Note: the PDK is modified. The flow below ran on ASAP7 with modified .lib files, in which the cells' delays, pin capacitances and power were randomly rescaled. The results are therefore not those of the original ASAP7. The other PDK files (.lef, .gds, wire RC) are unchanged.

File: config.mk
export PLATFORM = asap7
export DESIGN_NAME = riscv_issue_scoreboard
export DESIGN_NICKNAME = d
export VERILOG_FILES = /design/src/rtl/riscv_pkg.sv /design/src/rtl/riscv_reg_use_decode.sv /design/src/rtl/riscv_issue_scoreboard.sv
export SDC_FILE = /design/constraint.sdc
export NUM_CORES = 1
export LEC_CHECK = 0
export ABC_AREA = 1
export CORE_MARGIN = 2
export CORE_UTILIZATION = 58
export CORNER = TC
export DETAILED_ROUTE_END_ITERATION = 16
export DONT_BUFFER_PORTS = 1
export HOLD_SLACK_MARGIN = 3.0
export PLACE_DENSITY_LB_ADDON = 0.3
export SKIP_CTS_REPAIR_TIMING = 1
export SLEW_MARGIN = 20
export SYNTH_ARGS = -nofsm -noshare
export SYNTH_HDL_FRONTEND = slang
export SYNTH_SLANG_ARGS = --single-unit
export TC_NLDM_LIB_FILES = /design/modified/asap7sc7p5t_AO_RVT_TT_nldm_211120.lib /design/modified/asap7sc7p5t_INVBUF_RVT_TT_nldm_220122.lib /design/modified/asap7sc7p5t_OA_RVT_TT_nldm_211120.lib /design/modified/asap7sc7p5t_SIMPLE_RVT_TT_nldm_211120.lib /design/modified/asap7sc7p5t_SEQ_RVT_TT_nldm_220123.lib
File: constraint.sdc
# times in ps, capacitances in fF
create_clock -name clk -period 660 [get_ports clk]
set_input_delay 99 -clock clk [delete_from_list [all_inputs] [get_ports clk]]
set_output_delay 99 -clock clk [all_outputs]
set_load 0.5 [all_outputs]
File: src/rtl/riscv_pkg.sv
// Shared RV32I constants for the issue scoreboard: opcodes, the canonical NOP
// and the instruction field bit ranges used by the register-use decoder.
package riscv_pkg;

  localparam logic [6:0]  OPC_RTYPE = 7'b0110011;
  localparam logic [6:0]  OPC_IALU  = 7'b0010011;
  localparam logic [6:0]  OPC_LUI   = 7'b0110111;
  localparam logic [31:0] NOP_INSTR = 32'h0000_0013;

  localparam int OPC_HI = 6;
  localparam int OPC_LO = 0;
  localparam int RD_HI  = 11;
  localparam int RD_LO  = 7;
  localparam int RS1_HI = 19;
  localparam int RS1_LO = 15;
  localparam int RS2_HI = 24;
  localparam int RS2_LO = 20;

endpackage

File: src/rtl/riscv_reg_use_decode.sv
// Combinational decode of which architectural registers an instruction reads
// and writes; unknown opcodes use no registers at all.
module riscv_reg_use_decode
  import riscv_pkg::*;
(
  input  logic [31:0] instr,
  output logic [4:0]  rs1,
  output logic [4:0]  rs2,
  output logic [4:0]  rd,
  output logic        use_rs1,
  output logic        use_rs2,
  output logic        use_rd
);

  logic [6:0] opcode;
  logic       unused_bits;

  assign opcode      = instr[OPC_HI:OPC_LO];
  assign rs1         = instr[RS1_HI:RS1_LO];
  assign rs2         = instr[RS2_HI:RS2_LO];
  assign rd          = instr[RD_HI:RD_LO];
  assign unused_bits = ^{instr[31:25], instr[14:12]};

  always_comb begin
    use_rs1 = 1'b0;
    use_rs2 = 1'b0;
    use_rd  = 1'b0;
    case (opcode)
      OPC_RTYPE: begin
        use_rs1 = 1'b1;
        use_rs2 = 1'b1;
        use_rd  = 1'b1;
      end
      OPC_IALU: begin
        use_rs1 = 1'b1;
        use_rd  = 1'b1;
      end
      OPC_LUI:  use_rd = 1'b1;
      default:  ;
    endcase
  end

endmodule

File: src/rtl/riscv_issue_scoreboard.sv
// In-order issue stage: holds back instructions whose sources are still in
// flight, issuing NOP bubbles instead, and counts hazard-stall cycles.
module riscv_issue_scoreboard
  import riscv_pkg::*;
#(
  parameter int WB_LATENCY = 3,
  parameter int STALL_W    = 16
) (
  input  logic               clk,
  input  logic               rst_n,
  input  logic               in_valid,
  input  logic [31:0]        in_instr,
  output logic               in_ready,
  input  logic               flush,
  output logic               issue_valid,
  output logic [31:0]        issue_instr,
  output logic [STALL_W-1:0] stall_count
);

  localparam int CNT_W = $clog2(WB_LATENCY + 1);
  localparam logic [CNT_W-1:0]   CNT_LOAD  = CNT_W'(WB_LATENCY);
  localparam logic [CNT_W-1:0]   CNT_ONE   = CNT_W'(1);
  localparam logic [STALL_W-1:0] STALL_ONE = STALL_W'(1);

  logic [4:0]       rs1, rs2, rd;
  logic             use_rs1, use_rs2, use_rd;
  logic [CNT_W-1:0] busy_cnt [1:31];
  logic [31:0]      busy;
  logic             hazard;
  logic             accept;

  riscv_reg_use_decode u_decode (
    .instr   (in_instr),
    .rs1     (rs1),
    .rs2     (rs2),
    .rd      (rd),
    .use_rs1 (use_rs1),
    .use_rs2 (use_rs2),
    .use_rd  (use_rd)
  );

  // x0 has no counter, so it can never look busy.
  assign busy[0] = 1'b0;

  assign hazard   = in_valid && ((use_rs1 && busy[rs1]) || (use_rs2 && busy[rs2]));
  assign in_ready = !hazard && !flush;
  assign accept   = in_valid && in_ready;

  genvar gi;
  generate
    for (gi = 1; gi < 32; gi++) begin : g_busy
      assign busy[gi] = (busy_cnt[gi] != '0);

      // A fresh write reload beats the per-cycle countdown (covers WAW too).
      always_ff @(posedge clk or negedge rst_n) begin
        if (!rst_n) begin
          busy_cnt[gi] <= '0;
        end else if (flush) begin
          busy_cnt[gi] <= '0;
        end else if (accept && use_rd && (rd == 5'(gi))) begin
          busy_cnt[gi] <= CNT_LOAD;
        end else if (busy[gi]) begin
          busy_cnt[gi] <= busy_cnt[gi] - CNT_ONE;
        end
      end
    end
  endgenerate

  always_ff @(posedge clk or negedge rst_n) begin
    if (!rst_n) begin
      issue_valid <= 1'b0;
      issue_instr <= NOP_INSTR;
    end else if (accept) begin
      issue_valid <= 1'b1;
      issue_instr <= in_instr;
    end else begin
      issue_valid <= 1'b0;
      issue_instr <= NOP_INSTR;
    end
  end

  // Performance counter survives flush; only reset clears it.
  always_ff @(posedge clk or negedge rst_n) begin
    if (!rst_n) begin
      stall_count <= '0;
    end else if (hazard && !flush && (stall_count != '1)) begin
      stall_count <= stall_count + STALL_ONE;
    end
  end

endmodule
File: asap7_excerpts/config.mk
# Excerpt of asap7/config.mk
# The design's config.mk overrides what is set with ?=.
export DONT_USE_CELLS          = *x1p*_ASAP7* *xp*_ASAP7*
export DONT_USE_CELLS          += SDF* ICG*
export IO_PLACER_H             ?= M4
export IO_PLACER_V             ?= M5
export PLACE_DENSITY ?= 0.60
export MIN_ROUTING_LAYER       ?= M2
export MIN_CLK_ROUTING_LAYER   ?= M4
export MAX_ROUTING_LAYER       ?= M7
File: asap7_excerpts/tech.lef
# Excerpt of asap7/lef/asap7_tech_1x_201209.lef
LAYER M1
  TYPE ROUTING ;
  DIRECTION VERTICAL ;
  PITCH 0.036 ;
  WIDTH 0.018 ;
END M1
LAYER M2
  TYPE ROUTING ;
  DIRECTION HORIZONTAL ;
  WIDTH 0.018 ;
  PITCH 0.045 0.036 ;
END M2
LAYER M3
  TYPE ROUTING ;
  DIRECTION VERTICAL ;
  PITCH 0.036 ;
  WIDTH 0.018 ;
END M3
LAYER M4
  TYPE ROUTING ;
  DIRECTION HORIZONTAL ;
  PITCH 0.048 ;
  WIDTH 0.024 ;
END M4
LAYER M5
  TYPE ROUTING ;
  DIRECTION VERTICAL ;
  PITCH 0.048 ;
  WIDTH 0.024 ;
END M5
LAYER M6
  TYPE ROUTING ;
  DIRECTION HORIZONTAL ;
  PITCH 0.064 ;
  WIDTH 0.032 ;
END M6
LAYER M7
  TYPE ROUTING ;
  DIRECTION VERTICAL ;
  PITCH 0.064 ;
  WIDTH 0.032 ;
  TYPE ROUTING ;
  DIRECTION VERTICAL ;
END M7
# Excerpt of asap7/lef/asap7sc7p5t_28_R_1x_220121a.lef
SITE asap7sc7p5t
  CLASS CORE ;
  SIZE 0.054 BY 0.270 ;
END asap7sc7p5t
File: asap7_excerpts/setRC.tcl
# Excerpt of asap7/setRC.tcl
# kohm/um and fF/um, for estimates until the routed wires are extracted.
set_layer_rc -layer M2 -resistance 4.62311E-02 -capacitance 1.84542E-01
set_layer_rc -layer M3 -resistance 3.63251E-02 -capacitance 1.53955E-01
set_layer_rc -layer M4 -resistance 2.03083E-02 -capacitance 1.89434E-01
set_layer_rc -layer M5 -resistance 1.93005E-02 -capacitance 1.71593E-01
set_layer_rc -layer M6 -resistance 1.18619E-02 -capacitance 1.76146E-01
set_layer_rc -layer M7 -resistance 1.25311E-02 -capacitance 1.47030E-01
set_wire_rc -signal -resistance 3.23151E-02 -capacitance 1.73323E-01
set_wire_rc -clock -resistance 5.13971E-02 -capacitance 1.44549E-01
File: asap7_excerpts/modified/cells.lib
/* Modified .lib (not the original ASAP7 values) */
/* Excerpt of the modified library that the flow read. Cells: for some kinds of gate, the type with
   the most instances after synthesis (run 1). Some cells of the worst setup path after layout (run
   1) are included. Some of that path's arcs have their delay table, with only the index points near
   the path's slews and loads. Further tables are examples, with their first few index points only.
   All files have the units and conditions of the first. Everything else is left out. */
/* /design/modified/asap7sc7p5t_AO_RVT_TT_nldm_211120.lib (modified) */
library (asap7sc7p5t_AO_RVT_TT_nldm_211120) {
  delay_model : table_lookup;
  capacitive_load_unit (1,ff);
  leakage_power_unit : "1pW";
  time_unit : "1ps";
  voltage_unit : "1V";
  nom_voltage : 0.7;
  lu_table_template (delay_template_7x7_x1) {
    variable_1 : input_net_transition;
    variable_2 : total_output_net_capacitance;
  }
  power_lut_template (power_template_7x7_x1) {
    variable_1 : input_transition_time;
    variable_2 : total_output_net_capacitance;
  }
  cell (AOI21x1_ASAP7_75t_R) {
    area : 0.11664;
    leakage_power () {
      value : 116.802;
    }
    pin (Y) {
      direction : output;
      function : "(!A1 * !B) + (!A2 * !B)";
      timing () {
        related_pin : "A2";
        timing_sense : negative_unate;
        timing_type : combinational;
        cell_fall (delay_template_7x7_x1) {
          index_1 ("10, 20");
          index_2 ("0.72, 1.44, 2.88");
          values ( \
            "6.67817, 8.24301, 11.3122", \
            "8.11403, 9.88744, 13.0986" \
          );
        }
      }
      internal_power () {
        related_pin : "B";
        when : "(!A1 * !A2)";
        rise_power (power_template_7x7_x1) {
          index_1 ("5, 10, 20");
          index_2 ("0.36, 0.72, 1.44");
          values ( \
            "0.405851, 0.412166, 0.419872", \
            "0.396659, 0.404514, 0.411619", \
            "0.39624, 0.396142, 0.398608" \
          );
        }
      }
    }
    pin (A1) {
      direction : input;
      capacitance : 1.10139;
    }
    pin (A2) {
      direction : input;
      capacitance : 0.953656;
    }
    pin (B) {
      direction : input;
      capacitance : 1.12303;
    }
  }
}
/* /design/modified/asap7sc7p5t_INVBUF_RVT_TT_nldm_220122.lib (modified) */
library (asap7sc7p5t_INVBUF_RVT_TT_nldm_211120) {
  lu_table_template (delay_template_7x7_x1) {
    variable_1 : input_net_transition;
    variable_2 : total_output_net_capacitance;
  }
  cell (BUFx2_ASAP7_75t_R) {
    area : 0.0729;
    leakage_power () {
      value : 100.955;
    }
    pin (Y) {
      direction : output;
      function : "A";
    }
    pin (A) {
      direction : input;
      capacitance : 0.539622;
    }
  }
  cell (BUFx3_ASAP7_75t_R) {
    area : 0.08748;
    pin (Y) {
      direction : output;
      function : "A";
      timing () {
        related_pin : "A";
        timing_sense : positive_unate;
        timing_type : combinational;
        cell_rise (delay_template_7x7_x1) {
          index_1 ("40, 80, 160");
          index_2 ("11.52, 23.04, 46.08, 92.16");
          values ( \
            "36.6075, 50.5766, 78.2374, 133.728", \
            "43.1911, 57.1862, 84.9106, 140.446", \
            "52.1309, 66.0779, 93.9002, 149.667" \
          );
        }
      }
    }
    pin (A) {
      direction : input;
      capacitance : 0.635886;
    }
  }
  cell (INVx1_ASAP7_75t_R) {
    area : 0.04374;
    leakage_power () {
      value : 40.927;
    }
    pin (Y) {
      direction : output;
      function : "!A";
    }
    pin (A) {
      direction : input;
      capacitance : 0.700519;
    }
  }
  cell (INVx2_ASAP7_75t_R) {
    area : 0.05832;
    pin (Y) {
      direction : output;
      function : "!A";
      timing () {
        related_pin : "A";
        timing_sense : negative_unate;
        timing_type : combinational;
        cell_rise (delay_template_7x7_x1) {
          index_1 ("5, 10");
          index_2 ("5.76, 11.52");
          values ( \
            "11.2515, 19.6532", \
            "12.5362, 20.9951" \
          );
        }
      }
    }
    pin (A) {
      direction : input;
      capacitance : 1.34788;
    }
  }
}
/* /design/modified/asap7sc7p5t_OA_RVT_TT_nldm_211120.lib (modified) */
library (asap7sc7p5t_OA_RVT_TT_nldm_211120) {
  lu_table_template (delay_template_7x7_x1) {
    variable_1 : input_net_transition;
    variable_2 : total_output_net_capacitance;
  }
  cell (OAI21x1_ASAP7_75t_R) {
    area : 0.11664;
    leakage_power () {
      value : 120.473;
    }
    pin (Y) {
      direction : output;
      function : "(!A1 * !A2) + (!B)";
      timing () {
        related_pin : "A1";
        timing_sense : negative_unate;
        timing_type : combinational;
        cell_rise (delay_template_7x7_x1) {
          index_1 ("5, 10, 20");
          index_2 ("1.44, 2.88");
          values ( \
            "10.8087, 15.4465", \
            "12.0761, 16.7432", \
            "14.7789, 19.4621" \
          );
        }
      }
    }
    pin (A1) {
      direction : input;
      capacitance : 1.17914;
    }
    pin (A2) {
      direction : input;
      capacitance : 1.00965;
    }
    pin (B) {
      direction : input;
      capacitance : 1.32573;
    }
  }
}
/* /design/modified/asap7sc7p5t_SIMPLE_RVT_TT_nldm_211120.lib (modified) */
library (asap7sc7p5t_SIMPLE_RVT_TT_nldm_211120) {
  lu_table_template (delay_template_7x7_x1) {
    variable_1 : input_net_transition;
    variable_2 : total_output_net_capacitance;
  }
  power_lut_template (power_template_7x7_x1) {
    variable_1 : input_transition_time;
    variable_2 : total_output_net_capacitance;
  }
  cell (AND3x1_ASAP7_75t_R) {
    area : 0.08748;
    leakage_power () {
      value : 77.5852;
    }
    pin (Y) {
      direction : output;
      function : "(A * B * C)";
      timing () {
        related_pin : "A";
        timing_sense : positive_unate;
        timing_type : combinational;
        cell_rise (delay_template_7x7_x1) {
          index_1 ("5, 10, 20");
          index_2 ("0.72, 1.44");
          values ( \
            "22.1222, 25.9425", \
            "23.431, 27.299", \
            "26.3258, 30.0825" \
          );
        }
      }
    }
    pin (A) {
      direction : input;
      capacitance : 0.648731;
    }
    pin (B) {
      direction : input;
      capacitance : 0.608317;
    }
    pin (C) {
      direction : input;
      capacitance : 0.607519;
    }
  }
  cell (NAND2x1_ASAP7_75t_R) {
    area : 0.08748;
    leakage_power () {
      value : 127.73;
    }
    pin (Y) {
      direction : output;
      function : "(!A) + (!B)";
      timing () {
        related_pin : "A";
        timing_sense : negative_unate;
        timing_type : combinational;
        cell_fall (delay_template_7x7_x1) {
          index_1 ("5, 10, 20, 40");
          index_2 ("0.72, 1.44");
          values ( \
            "5.46022, 6.99749", \
            "6.433, 7.98664", \
            "7.76479, 9.59286", \
            "9.65235, 11.9056" \
          );
        }
      }
      internal_power () {
        related_pin : "B";
        rise_power (power_template_7x7_x1) {
          index_1 ("5, 10, 20");
          index_2 ("0.72, 1.44, 2.88");
          values ( \
            "0.193895, 0.201608, 0.207855", \
            "0.186267, 0.19231, 0.1993", \
            "0.178721, 0.183319, 0.190284" \
          );
        }
      }
    }
    pin (A) {
      direction : input;
      capacitance : 1.15851;
    }
    pin (B) {
      direction : input;
      capacitance : 1.15869;
    }
  }
  cell (NOR2x1_ASAP7_75t_R) {
    area : 0.08748;
    leakage_power () {
      value : 75.4978;
    }
    pin (Y) {
      direction : output;
      function : "(!A * !B)";
    }
    pin (A) {
      direction : input;
      capacitance : 1.20163;
    }
    pin (B) {
      direction : input;
      capacitance : 1.22062;
    }
  }
  cell (NOR2x2_ASAP7_75t_R) {
    area : 0.1458;
    pin (Y) {
      direction : output;
      function : "(!A * !B)";
      timing () {
        related_pin : "B";
        timing_sense : negative_unate;
        timing_type : combinational;
        cell_fall (delay_template_7x7_x1) {
          index_1 ("40, 80, 160");
          index_2 ("2.88, 5.76");
          values ( \
            "14.6087, 19.4937", \
            "19.3468, 26.11", \
            "25.9383, 35.1455" \
          );
        }
      }
    }
    pin (A) {
      direction : input;
      capacitance : 2.31695;
    }
    pin (B) {
      direction : input;
      capacitance : 2.461;
    }
  }
  cell (OR2x2_ASAP7_75t_R) {
    area : 0.08748;
    leakage_power () {
      value : 169.71;
    }
    pin (Y) {
      direction : output;
      function : "(A) + (B)";
      timing () {
        related_pin : "A";
        timing_sense : positive_unate;
        timing_type : combinational;
        cell_rise (delay_template_7x7_x1) {
          index_1 ("5, 10");
          index_2 ("1.44, 2.88");
          values ( \
            "19.9984, 23.645", \
            "21.9053, 25.569" \
          );
        }
      }
    }
    pin (A) {
      direction : input;
      capacitance : 0.679001;
    }
    pin (B) {
      direction : input;
      capacitance : 0.697824;
    }
  }
  cell (TIEHIx1_ASAP7_75t_R) {
    area : 0.04374;
    leakage_power () {
      value : 1.06097;
    }
    pin (H) {
      direction : output;
      function : "1";
    }
  }
  cell (XOR2x2_ASAP7_75t_R) {
    area : 0.16038;
    leakage_power () {
      value : 198.615;
    }
    pin (Y) {
      direction : output;
      function : "(A * !B) + (!A * B)";
      timing () {
        related_pin : "A";
        timing_sense : positive_unate;
        timing_type : combinational;
        when : "!B";
        cell_rise (delay_template_7x7_x1) {
          index_1 ("5, 10, 20");
          index_2 ("1.44, 2.88, 5.76");
          values ( \
            "22.3974, 26.1959, 32.7059", \
            "23.5703, 27.3662, 33.8761", \
            "25.7451, 29.5233, 36.0105" \
          );
        }
      }
    }
    pin (A) {
      direction : input;
      capacitance : 1.12342;
    }
    pin (B) {
      direction : input;
      capacitance : 1.18588;
    }
  }
}
/* /design/modified/asap7sc7p5t_SEQ_RVT_TT_nldm_220123.lib (modified) */
library (asap7sc7p5t_SEQ_RVT_TT_nldm_220123) {
  lu_table_template (delay_template_7x7) {
    variable_1 : input_net_transition;
    variable_2 : total_output_net_capacitance;
  }
  power_lut_template (passive_power_template_7x1) {
    variable_1 : input_transition_time;
  }
  cell (DFFASRHQNx1_ASAP7_75t_R) {
    area : 0.37908;
    leakage_power () {
      value : 213.531;
    }
    pin (QN) {
      direction : output;
      function : "IQN";
      timing () {
        related_pin : "CLK";
        timing_sense : non_unate;
        timing_type : rising_edge;
        cell_rise (delay_template_7x7) {
          index_1 ("5, 10");
          index_2 ("0.72, 1.44");
          values ( \
            "37.4388, 41.225", \
            "38.6978, 42.4828" \
          );
        }
      }
    }
    pin (CLK) {
      direction : input;
      capacitance : 0.527705;
      internal_power () {
        when : "(!D * !RESETN * !SETN * !QN)";
        rise_power (passive_power_template_7x1) {
          index_1 ("5, 10");
          values ( \
            "0.309736, 0.306365" \
          );
        }
      }
    }
    pin (D) {
      direction : input;
      capacitance : 0.640314;
    }
    pin (RESETN) {
      direction : input;
      capacitance : 0.843361;
    }
    pin (SETN) {
      direction : input;
      capacitance : 1.23057;
    }
    ff (IQN,IQNN) {
      clear : "!SETN";
      clocked_on : "CLK";
      next_state : "!D";
      preset : "!RESETN";
    }
  }
}
(results with the modified .lib)
; ---- Cells and area after synthesis (run 1), for the excerpt's cell types
[synth_cell_usage]
columns = cell_type, count, area_um2
row1 = INVx1, 139, 6.080
row2 = AOI21x1, 112, 13.064
row3 = DFFASRHQNx1, 111, 42.078
row4 = NAND2x1, 96, 8.398
row5 = NOR2x1, 36, 3.149
row6 = OAI21x1, 34, 3.966
row7 = OR2x2, 30, 2.624
row8 = AND3x1, 21, 1.837
row9 = BUFx2, 15, 1.094
row10 = XOR2x2, 12, 1.925
row11 = NOR2x2, 8, 1.166
row12 = INVx2, 5, 0.292
row13 = BUFx3, 1, 0.087
row14 = TIEHIx1, 1, 0.044
row15 = other types (18), 93, 13.064
row16 = all cells, 714, 98.867

; ---- Cell delays on the worst setup path of the routed design (run 1)
; Loads are pin plus wire capacitance. Wire resistance can move a delay away from a plain table lookup.
[layout_path_start]
path_type = input port to flip-flop
port_arrival_ps = 99.0
[layout_path_arcs]
columns = cell_type, pins, edge_in_out, wire_delay_in_ps, input_slew_ps, fanout, load_cap_fF, arc_delay_ps, t_out_ps
row1 = INVx2, A->Y, fall->rise, 3.1, 9.8, 9, 11.27, 19.7, 121.8
row2 = NOR2x2, B->Y, rise->fall, 0.4, 40.5, 5, 5.52, 19.0, 141.2
row3 = NAND2x1, B->Y, fall->rise, 0.4, 21.4, 1, 1.21, 11.7, 153.3
row4 = NAND2x1, A->Y, rise->fall, 0.1, 14.5, 1, 0.76, 7.1, 160.5
row5 = INVx1, A->Y, fall->rise, 0.1, 7.5, 1, 1.22, 7.2, 167.8
row6 = AOI21x1, A2->Y, rise->fall, 0.1, 10.0, 1, 1.23, 7.8, 175.6
row7 = NAND2x1, B->Y, fall->rise, 0.1, 13.3, 1, 1.15, 9.5, 185.3
row8 = AOI21x1, A1->Y, rise->fall, 0.0, 12.3, 1, 1.26, 8.7, 194.1
row9 = OAI21x1, A1->Y, fall->rise, 0.1, 10.4, 1, 2.43, 15.3, 209.5
row10 = NAND2x2, B->Y, rise->fall, 0.2, 23.4, 3, 5.52, 13.1, 222.8
row11 = NOR3x2, A->Y, fall->rise, 0.7, 17.7, 34, 41.78, 63.7, 287.1
row12 = BUFx3, A->Y, rise->rise, 11.9, 156.3, 14, 23.78, 65.0, 364.0
row13 = NAND3x1, A->Y, rise->fall, 3.9, 73.2, 2, 2.11, 17.3, 385.2
row14 = AOI21x1, A2->Y, fall->rise, 0.1, 30.0, 1, 0.84, 12.2, 397.5
[layout_path_end]
t_arrival_ps = 397.6
required_time_ps = 704.9
slack_ps = 307.4

(results with the modified .lib)
==> summary.txt, run 1 <==
Finish
  • Nets: 843
  • Share of cells above drive strength 1: between 10% and 20%
  • Area grow syn2layout: 5.987%
  • Ant. Diodes: 0

Clock tree
  • Clk slew on worst S/H paths: 31 ps
  • CTS Buffer Depth: 2
  • CTS Root Cell: BUFx4
  • CTS tree: done
  • CTS sink count: 111
  • CTS H-tree depth: 3
  • Worst skew pair latency: 63 ps
  • Num CTS Buffers: 9

Floorplanning
  • Num rows: 47
  • Core region area: 164.5 um2
  • DIE AREA: 290.9 um2
  • Starting Density: between 60% and 70%
  • Die span in y: 17.06 um
  • Chip width: 17.06 um
  • I/O pin count: between 80 and 90

Placement
  • GP Congestion: 0.5597
  • Post-DP HPWL: 1.421 mm
  • PortBufs: 0

Critical path
  • Worst setup SP type: primary input
  • CP Data Required Time: between 700 and 800 ps
  • Setup Crit Path Kind: in2reg
  • Critical path peak fanout: 34
  • CP Capture Type: flip-flop
  • CP arrival: just under 400 ps
  • Worst reg2reg path depth: 12

Power and ir drop
  • Cell Pwr Density: 3317 nW/um2
  • Leak Pwr: ~63 nW
  • Pwr Total: 0.0003476 W
  • VDD IR max: approximately 1.3 mV

Global routing
  • GR Util All Layers: 7.666%
  • Pin count of the biggest net entering global routing: 112
  • Congestion Overflow GR: 0
  • Number of global-route vias before repair: 5576
  • First-pass GRT wire length: 2.860 mm

STA
  • Fin. Hold Viols: 0
  • Fmax: roughly 2800 MHz
  • Final slew viol count: 0
  • Min Tclk post-route: roughly 350 ps
  • Setup Skew: 5.612 ps
  • Final period utilization: 53.43%
  • Worst Max-Slew Pin Slew: 184.6 ps
  • Final setup viols: 0
  • Setup tns final: 0 ps
  • Unrepaired setup endpoints after global routing: false
  • Relative slew slack: a little over two fifths

Yosys
  • Yosys Warn Count: 1
  • Syn avg cell area: ~0.14 um2
  • Yosys reg bits: 111
  • Post-synthesis cell count: 714
  • Netlist Area Pre-Place: approximately 99 um2
  • Count of cell types in the netlist: 32
  • Register area share after synthesis: 42.56%

Job
  • Max_cap viols: 0

Routing
  • Routed len/inst: 1.976 um
  • # DRC: 0
  • Post-DR vias/cell: 6.664
  • Via count: 6038
  • DRT iter0 DRCs: approximately 110
  • DRT antenna net count: 0
  • Final WL: 1.790 mm
  • DRT Pass-1 Iters: 4

Hold path
  • Hold/Removal Path Class: in2async

Status
  • Status: finished, final reports clean
==> layer usage <==
| metal | GRT usage (%) | up-vias | share of wire [%] | wire, um |
|---|---|---|---|---|
| M1 | - | 2275 | - | - |
| M2 | 16.99 | 3357 | 34 | 615 |
| M3 | 15.66 | 362 | 50 | 899 |
| M4 | 2.624 | 44 | 12 | 223 |
| M5 | 2.030 | 0 | 2.8 | 51 |
| M6 | 0 | 0 | 0 | 0 |
| M7 | 0 | - | 0 | 0 |
==> layout by cell type, fill, tap and decap left out, types with 8 or more instances in the layout <==
master	synthesis	routed
AO21x1	9	9
TIEHIx1	1	111
DFFASRHQNx1	111	111
XOR2x2	12	12
BUFx4	0	9
NAND2x1	96	96
NOR2x2	8	8
INVx1	139	139
AOI21x1	112	112
NAND3x1	32	32
AND2x2	14	14
OR2x2	30	30
AND3x1	21	21
NOR2x1	36	36
OAI21x1	34	34
==> cells in the mapped netlist <==
cell type | instances | area [um2]
DFFASRHQNx1 | 111 | 42.08
BUFx4f | 2 | 0.2333
AO31x2 | 1 | 0.2333
NAND2x2 | 6 | 0.8748
BUFx2 | 15 | 1.094
NAND2x1 | 96 | 8.398
AOI221x1 | 3 | 0.6124
BUFx3 | 1 | 0.08748
INVx4 | 1 | 0.08748
XNOR2x2 | 1 | 0.1604
AND3x1 | 21 | 1.837
INVx2 | 5 | 0.2916
INVx1 | 139 | 6.080
OR2x2 | 30 | 2.624
NOR2x1 | 36 | 3.149
NAND3x1 | 32 | 5.132
AND2x6 | 1 | 0.1750
AND4x1 | 1 | 0.1021
OA211x2 | 1 | 0.1166
NOR3x2 | 1 | 0.2916
OA21x2 | 6 | 0.6124
BUFx6f | 10 | 1.458
BUFx12f | 2 | 0.5249
AO21x1 | 9 | 0.7873
NOR2x2 | 8 | 1.166
OAI21x1 | 34 | 3.966
AND2x2 | 14 | 1.225
XOR2x2 | 12 | 1.925
AOI21x1 | 112 | 13.06
AOI22x1 | 1 | 0.1458
TIEHIx1 | 1 | 0.04374
NAND3x2 | 1 | 0.2916
==> sequential cells by signal, summed over array words and instances, names as in the netlist <==
signal and cells:
stall_count 16, issue_valid 1, busy_cnt 62, issue_instr 32
==> area by class of cell <==
| type | instances | area, um2 |
|---|---|---|
| fill | 876 | 59.68 |
| multi-input combinational | 427 | 46.89 |
| sequential | 111 | 42.08 |
| inverter | 145 | 6.459 |
| tie | 111 | 4.855 |
| tap | 94 | 2.741 |
| clock buffer | 11 | 1.064 |
| clock inverter | 5 | 0.4082 |
| timing repair buffer | 2 | 0.2916 |
==> kinds of logic after synthesis <==
group                  Yosys count  synth area share (%)
AO/OA/AOI/OAI                  167                 19.76
XOR/XNOR                        13                 2.109
buffers and inverters          175                 9.969
flip-flops                     111                 42.56
other                            1               0.04424
AND/OR/NAND/NOR                247                 25.56
==> final timing paths <==
kind / slack, ps / to / startpoint
worst min register to register: 48 / stall_count[15] / stall_count[15]
worst max register to register: 307 / issue_instr[1] / busy_cnt[20]
max in group asynchronous: 601 / busy_cnt[29] / rst_n
worst min-delay path: 16 / issue_instr[12] / rst_n
worst max-delay path: 307 / busy_cnt[39] / in_instr[20]
min in group clk: 38 / issue_instr[4] / in_instr[4]
==> through the flow <==
| stage | setup WS [ps] | std cells | area (um2) | hold slack [ps] | util, % |
|---|---|---|---|---|---|
| after floorplan | 332.3 | 824 | 103.7 | 47.39 | - |
| final | 307.4 | 906 | 104.8 | 16.34 | 63.71 |
| after global placement | 252.9 | 889 | 103.1 | 50.51 | 62.70 |
| after global routing | 293.1 | 906 | 104.8 | 12.98 | 63.71 |
| after detailed placement | 245.2 | 889 | 103.1 | 50.10 | 62.70 |
| after CTS | 303.7 | 905 | 104.6 | 17.63 | 63.59 |
==> power by group <==
| group | total (W) | internal (W) | switching (W) |
|---|---|---|---|
| Sequential | 0.000155 | 0.000150 | 0.00000530 |
| Combinational | 0.0000838 | 0.0000374 | 0.0000464 |
| Clock | 0.000109 | 0.0000393 | 0.0000695 |
==> critical path, stage by stage <==
cell     delay [ps]
INVx2            20
NOR2x2           19
NAND2x1          12
NAND2x1           7
INVx1             7
AOI21x1           8
NAND2x1          10
AOI21x1           9
OAI21x1          15
NAND2x2          13
NOR3x2           64
BUFx3            65
NAND3x1          17
AOI21x1          12
(Power assumes the default switching activity.)
==> inputs of run 2 (changes only) <==
- clock period: 660 -> 320 ps (I/O delays scaled with it)
(results with the modified .lib)
==> run 2 against run 1 <==
Against the previous run:
- the flow now finishes with violations (negative hold slack)
- design area rose by 4.4%
- clock skew shrank 0.15 ps
- critical path type is now reg2reg
- first-iteration DRC count increased by 8.3%
- critical endpoint is now stall_count[10]
- register-to-register slack worse by 280 ps
- worst hold slack worse by 18 ps
- combinational power grew 140%
- core utilization is 2.8 points higher
- largest cell class unchanged
- count of clock-buffer cells in the layout unchanged
- sequential cell count unchanged
==> summary.txt, run 2 (synthesis gave the netlist of run 1 again) <==
Power and ir drop
  • Leak Pwr: 67.21 nW (+6.0%)
  • Cell Pwr Density: 6997 nW/um2 (+110%)
  • VDD IR max: 2.762 mV (+110%)

Critical path
  • CP Capture Type: flip-flop
  • End of the worst register-to-register path: stall_count[10]
  • CP Data Required Time: 379 ps (-326 ps)
  • Critical R2R Launch: stall_count[0]
  • CP arrival: 349 ps (-49 ps)
  • Critical path peak fanout: 11 (-68%)
  • Worst reg2reg path depth: 14 (+2)
  • Worst setup SP type: flip-flop
  • R2r setup slk: 30 ps (-278 ps)
  • Setup Crit Path Kind: reg2reg

Routing
  • Routed len/inst: 2.035 um (+3.0%)
  • DRT iter0 DRCs: 117 (+8.3%)
  • Final WL: 1.962 mm (+9.6%)
  • Via count: 6340 (+5.0%)
  • # DRC: 0 (unchanged)
  • DRT Pass-1 Iters: 4 (unchanged)
  • DRT antenna net count: 0 (unchanged)
  • Post-DR vias/cell: 6.577 (-1.3%)

Status
  • Failing checks: negative hold slack
  • Status: complete, but fails checks

Finish
  • Nets: 901 (+6.9%)
  • Commonest non-fill, non-tap cell in the layout: INVx1
  • Max FFs per register: 62 (unchanged)
  • Most frequent cells in the layout: INVx1, AOI21x1, DFFASRHQNx1, TIEHIx1, NAND2x1
  • Share of cells above drive strength 1: 18.85% (+5.8 points)
  • FILL cells: 805 (-8.1%)
  • Largest Register: busy_cnt
  • Area grow syn2layout: 10.66%
  • Top Registers: busy_cnt (62), issue_instr (32), stall_count (16)
  • Ant. Diodes: 0 (unchanged)

Floorplanning
  • Core region area: 164.5 um2 (unchanged)
  • Die span in y: 17.06 um (unchanged)
  • Num rows: 47 (unchanged)
  • Chip width: 17.06 um (unchanged)
  • DIE AREA: 290.9 um2 (unchanged)
  • Starting Density: 60.12% (unchanged)
  • I/O pin count: 86 (unchanged)

STA
  • Unrepaired setup endpoints after global routing: false
  • Fmax: 3444 MHz
  • Relative slew slack: 38.61% (-3.7 points)
  • Fin. Hold Viols: 2 (+2)
  • Final slew viol count: 0 (unchanged)
  • Setup ws final: 29.64 ps (-277.7 ps)
  • Worst Max-Slew Pin Slew: 196.4 ps (+11.86 ps)
  • Final period utilization: 90.74%
  • Setup tns final: 0 ps (unchanged)
  • Min Tclk post-route: 290.4 ps
  • Final setup viols: 0 (unchanged)
  • Fin Hold WS: -1.242 ps (-17.59 ps)
  • Setup Skew: 5.465 ps (-0.1475 ps)

Clock tree
  • CTS Root Cell: BUFx4
  • CTS Buffer Depth: 2 (unchanged)
  • Num CTS Buffers: 9 (unchanged)
  • CTS H-tree depth: 3 (unchanged)
  • Clk slew on worst S/H paths: 32 ps (about the same)
  • CTS tree: done
  • Worst skew pair latency: 63 ps (about the same)
  • CTS sink count: 111 (unchanged)

Placement
  • GP Congestion: 0.5623 (+0.46%)
  • PortBufs: 0 (unchanged)
  • Post-DP HPWL: 1.453 mm (+2.3%)
  • Setup Slack @ Placement: 35.01 ps (-210.2 ps)

Global routing
  • First-pass GRT wire length: 2.888 mm (+0.98%)
  • GR Util All Layers: 7.820% (+0.15 points)
  • Number of global-route vias before repair: 5650 (+1.3%)
  • Congestion Overflow GR: 0 (unchanged)
  • Pin count of the biggest net entering global routing: 112 (unchanged)

Hold path
  • Hold/Removal Path Class: in2async

Job
  • Max_cap viols: 0 (unchanged)
run 2: cell types whose count changed in the layout (fill, tap and decap cells not counted), sizes merged:
| cell | previous run | this run |
|---|---|---|
| BUF | 13 | 71 |
run 2: power by group:
part	total [W]	leakage [nW]	switching (W)	internal [W]
logic	0.000205	53.2	0.000116	0.0000895
registers	0.000320	12.6	0.0000113	0.000309
clock network	0.000240	1.46	0.000153	0.0000873
run 2: worst max-delay path by stage:
stage,start,end,depth (start not counted)
6_report,stall_count[0],stall_count[10],14
5_1_grt,stall_count[0],stall_count[10],14
4_1_cts,stall_count[0],stall_count[10],14
3_5_place_dp,stall_count[0],stall_count[8],14
3_3_place_gp,in_instr[20],busy_cnt[19],14
2_1_floorplan,in_instr[22],busy_cnt[51],14
run 2: layout make-up:
type                            instances  area (um2)  share of cell area [%]
Multi-Input combinational cell        427       46.89                   42.86
Sequential cell                       111       42.08                   38.46
Inverter                              145       6.459                   5.904
Tie cell                              111       4.855                   4.438
Timing Repair Buffer                   60       4.768                   4.358
Tap cell                               94       2.741                   2.505
Clock buffer                           11       1.108                   1.013
Clock inverter                          5      0.5103                  0.4664
run 2: metal layers:
layer | vias up | wire (um) | track usage [%] | share of wire [%]
M1 | 2391 | - | - | -
M2 | 3488 | 676 | 17.19 | 34
M3 | 412 | 986 | 15.99 | 50
M4 | 47 | 233 | 2.651 | 12
M5 | 2 | 66 | 2.270 | 3.4
M6 | 0 | 0 | 0 | 0
M7 | - | 0 | 0 | 0
run 2: critical path, stage by stage (launching register included):
cell         delay (ps)
DFFASRHQNx1          67
NOR2x2               20
NAND2x2              14
NOR2x2               11
NAND2x2              13
NOR2x2               14
NAND3x2              17
NOR2x2               13
NAND2x2              16
NOR2x2               10
AOI21x1              17
BUFx3                35
AOI21x1              13
INVx1                10
OAI21x1               9
run 2: per-stage QoR:
stage	std cells	area, um2	power [W]	util (%)
floorplan	824	103.7	0.0005138	-
global placement	893	103.6	0.0005012	62.98
detailed placement	893	103.6	0.0005039	62.98
CTS	909	105.2	0.0007366	63.96
global route	964	109.4	0.0007916	66.52
finish	964	109.4	0.0007655	66.52
==> inputs of run 3 (changes only) <==
- BUFFER_PORTS_ARGS: default -> -buffer_cell BUFx3_ASAP7_75t_R
- CORE_UTILIZATION: 58 -> 54
- DONT_BUFFER_PORTS: 1 -> default
- GPL_ROUTABILITY_DRIVEN: default -> 0
(results with the modified .lib)
==> run 3 against run 2 <==
Against the previous run:
- clock power about the same
- via count unchanged
- largest cell class unchanged
- worst setup slack lost 8.8 ps
- core utilization down 1.8 points
- register-to-register slack is essentially flat
- worst hold slack better by 6.5 ps
- wire length down 7.3%
- the flow now finishes without violations
- first-iteration DRC count grew 15%
- maximum frequency shrank 2.9%
- critical path type is now reg2out
- combinational power is 17% higher
- power is 4.3% higher
- global-route usage fell by 0.55 points
==> summary.txt, run 3 (synthesis gave the netlist of run 1 again) <==
Status
  • Status: finished, final reports clean

Clock tree
  • Worst skew pair latency: 63 ps (about the same)
  • CTS tree: done
  • CTS sink count: 111 (unchanged)
  • CTS Buffer Depth: 2 (unchanged)
  • CTS Root Cell: BUFx4
  • Num CTS Buffers: 9 (unchanged)
  • CTS H-tree depth: 3 (unchanged)
  • Clk slew on worst S/H paths: 30 ps (about the same)

Finish
  • Commonest non-fill, non-tap cell in the layout: INVx1
  • Largest Register: busy_cnt
  • Top Registers: busy_cnt (62), issue_instr (32), stall_count (16)
  • Ant. Diodes: 0 (unchanged)
  • Multi-input gate area: 46.89 um2 (unchanged)
  • Nets: 956 (+6.1%)
  • FF/Latch Area: 42.08 um2 (unchanged)
  • Max FFs per register: 62 (unchanged)
  • Area grow syn2layout: 16.37%
  • Most frequent cells in the layout: INVx1, AOI21x1, DFFASRHQNx1, TIEHIx1, NAND2x1
  • FILL cells: 953 (+18%)
  • Share of cells above drive strength 1: 23.68% (+4.8 points)

Floorplanning
  • DIE AREA: 307.3 um2 (+5.6%)
  • Core region area: 177.9 um2 (+8.2%)
  • Chip width: 17.53 um (+2.8%)
  • I/O pin count: 86 (unchanged)
  • Die span in y: 17.53 um (+2.8%)
  • Starting Density: 55.58% (-4.5 points)
  • Num rows: 49 (+4.3%)

Global routing
  • First-pass GRT wire length: 2.909 mm (+0.73%)
  • Congestion Overflow GR: 0 (unchanged)
  • Pin count of the biggest net entering global routing: 63 (-44%)
  • Number of global-route vias before repair: 5681 (+0.55%)
  • GR Util All Layers: 7.268% (-0.55 points)

STA
  • Relative slew slack: 40.44% (+1.8 points)
  • Final period utilization: 93.47% (+2.7 points)
  • Setup ws final: 20.89 ps (-8.755 ps)
  • Final setup viols: 0 (unchanged)
  • Worst Max-Slew Pin Slew: 190.6 ps (-5.859 ps)
  • Final slew viol count: 0 (unchanged)
  • Fmax: 3343 MHz (-2.9%)
  • Setup Skew: 5.850 ps (+0.3853 ps)
  • Setup tns final: 0 ps (unchanged)
  • Min Tclk post-route: 299.1 ps (+8.755 ps)
  • Fin. Hold Viols: 0 (-2)
  • Unrepaired setup endpoints after global routing: false

Power and ir drop
  • Leak Pwr: 74.46 nW (+11%)
  • Cell-internal power: 0.0005120 W (+5.5%)
  • Sw frac: 35.85% (-0.74 points)
  • VDD IR max: 2.695 mV (-2.4%)
  • Net Sw Power: 0.0002861 W (+2.2%)
  • Logic pwr share: 30.1% (+3.3 points)
  • Clock network fraction of total power: 29.9% (-1.5 points)
  • Cell Pwr Density: 6938 nW/um2 (-0.85%)
  • Flop pwr share: 40.1% (-1.7 points)

Critical path
  • Crit path launch: busy_cnt[38]
  • CP Capture Type: output port
  • CP arrival: 251 ps (-98 ps)
  • Setup Crit Path Kind: reg2out
  • CP Data Required Time: 272 ps (-106 ps)
  • Worst setup SP type: flip-flop
  • Critical path peak fanout: 3 (-8)
  • Critical R2R Launch: stall_count[0]

Routing
  • # DRC: 0 (unchanged)
  • Routed len/inst: 1.777 um (-13%)
  • DRT Pass-1 Iters: 4 (unchanged)
  • Via count: 6340 (unchanged)
  • DRT iter0 DRCs: 135 (+15%)
  • DRT antenna net count: 0 (unchanged)
  • Final WL: 1.818 mm (-7.3%)
  • Post-DR vias/cell: 6.197 (-5.8%)

Placement
  • Post-DP HPWL: 1.432 mm (-1.5%)
  • PortBufs: 85 (+85)
  • Setup Slack @ Placement: 12.83 ps (-22.18 ps)

Job
  • Max_cap viols: 0 (unchanged)

Hold path
  • Hold Startpoint: in_instr[2]
  • Hold/Removal Path Class: in2reg
run 3: cell count changes in the layout (fill, tap and decap cells not counted), sizes merged:
cell,previous run,this run
BUF,71,127
INV,150,149
run 3: routing by layer:
layer  vias to the layer above  track usage, %  wire (um)
M2                        3489           18.15        733
M1                        2501               -          -
M5                           0           1.753         44
M4                          33           1.870        172
M7                           -               0          0
M6                           0               0          0
M3                         317           13.79        867
run 3: final timing paths:
path,to,slack (ps),cells after the start
max,in_ready,21,11
min,issue_instr[2],5,3
max reg2reg,stall_count[12],29,14
min reg2reg,stall_count[15],49,2
max in group asynchronous,busy_cnt[26],209,3
min in group asynchronous,issue_instr[29],12,2
run 3: critical path: stages, from the launching register on:
cell,delay (ps)
DFFASRHQNx1,56
NAND2x1,23
NAND2x1,9
INVx1,8
NOR2x1,9
NAND2x1,10
NAND2x1,8
AOI21x1,10
OAI21x1,12
NAND2x2,16
AOI21x1,9
BUFx3,16
run 3: area by class of cell:
type                       instances  area share, %
multi-input combinational        427          40.76
clock buffer                      12          1.065
tap                               98          2.484
tie                              111          4.220
inverter                         145          5.614
clock inverter                     4         0.3041
timing repair buffer             115          8.985
sequential                       111          36.57
run 3: power groups by stage:
| stage | Sequential, W | Combinational (W) | Clock, W |
|---|---|---|---|
| global placement | 0.000330 | 0.000235 | 0 |
| detailed placement | 0.000330 | 0.000236 | 0 |
| floorplan | 0.000328 | 0.000186 | 0 |
| finish | 0.000320 | 0.000240 | 0.000238 |
| global route | 0.000320 | 0.000251 | 0.000254 |
| CTS | 0.000320 | 0.000237 | 0.000241 |
run 3: through the flow:
step           cell area (um2)  instances  power [W]  utilization, %  hold WS (ps)
2_1_floorplan            103.7        824  0.0005138               -         28.53
3_3_place_gp             112.2        990  0.0005649           63.09         50.49
3_5_place_dp             112.2        990  0.0005662           63.09         50.72
4_1_cts                  113.8       1006  0.0007980           63.98        -1.259
5_1_grt                  115.1       1023  0.0008255           64.68         2.839
6_report                 115.1       1023  0.0007982           64.68         5.230
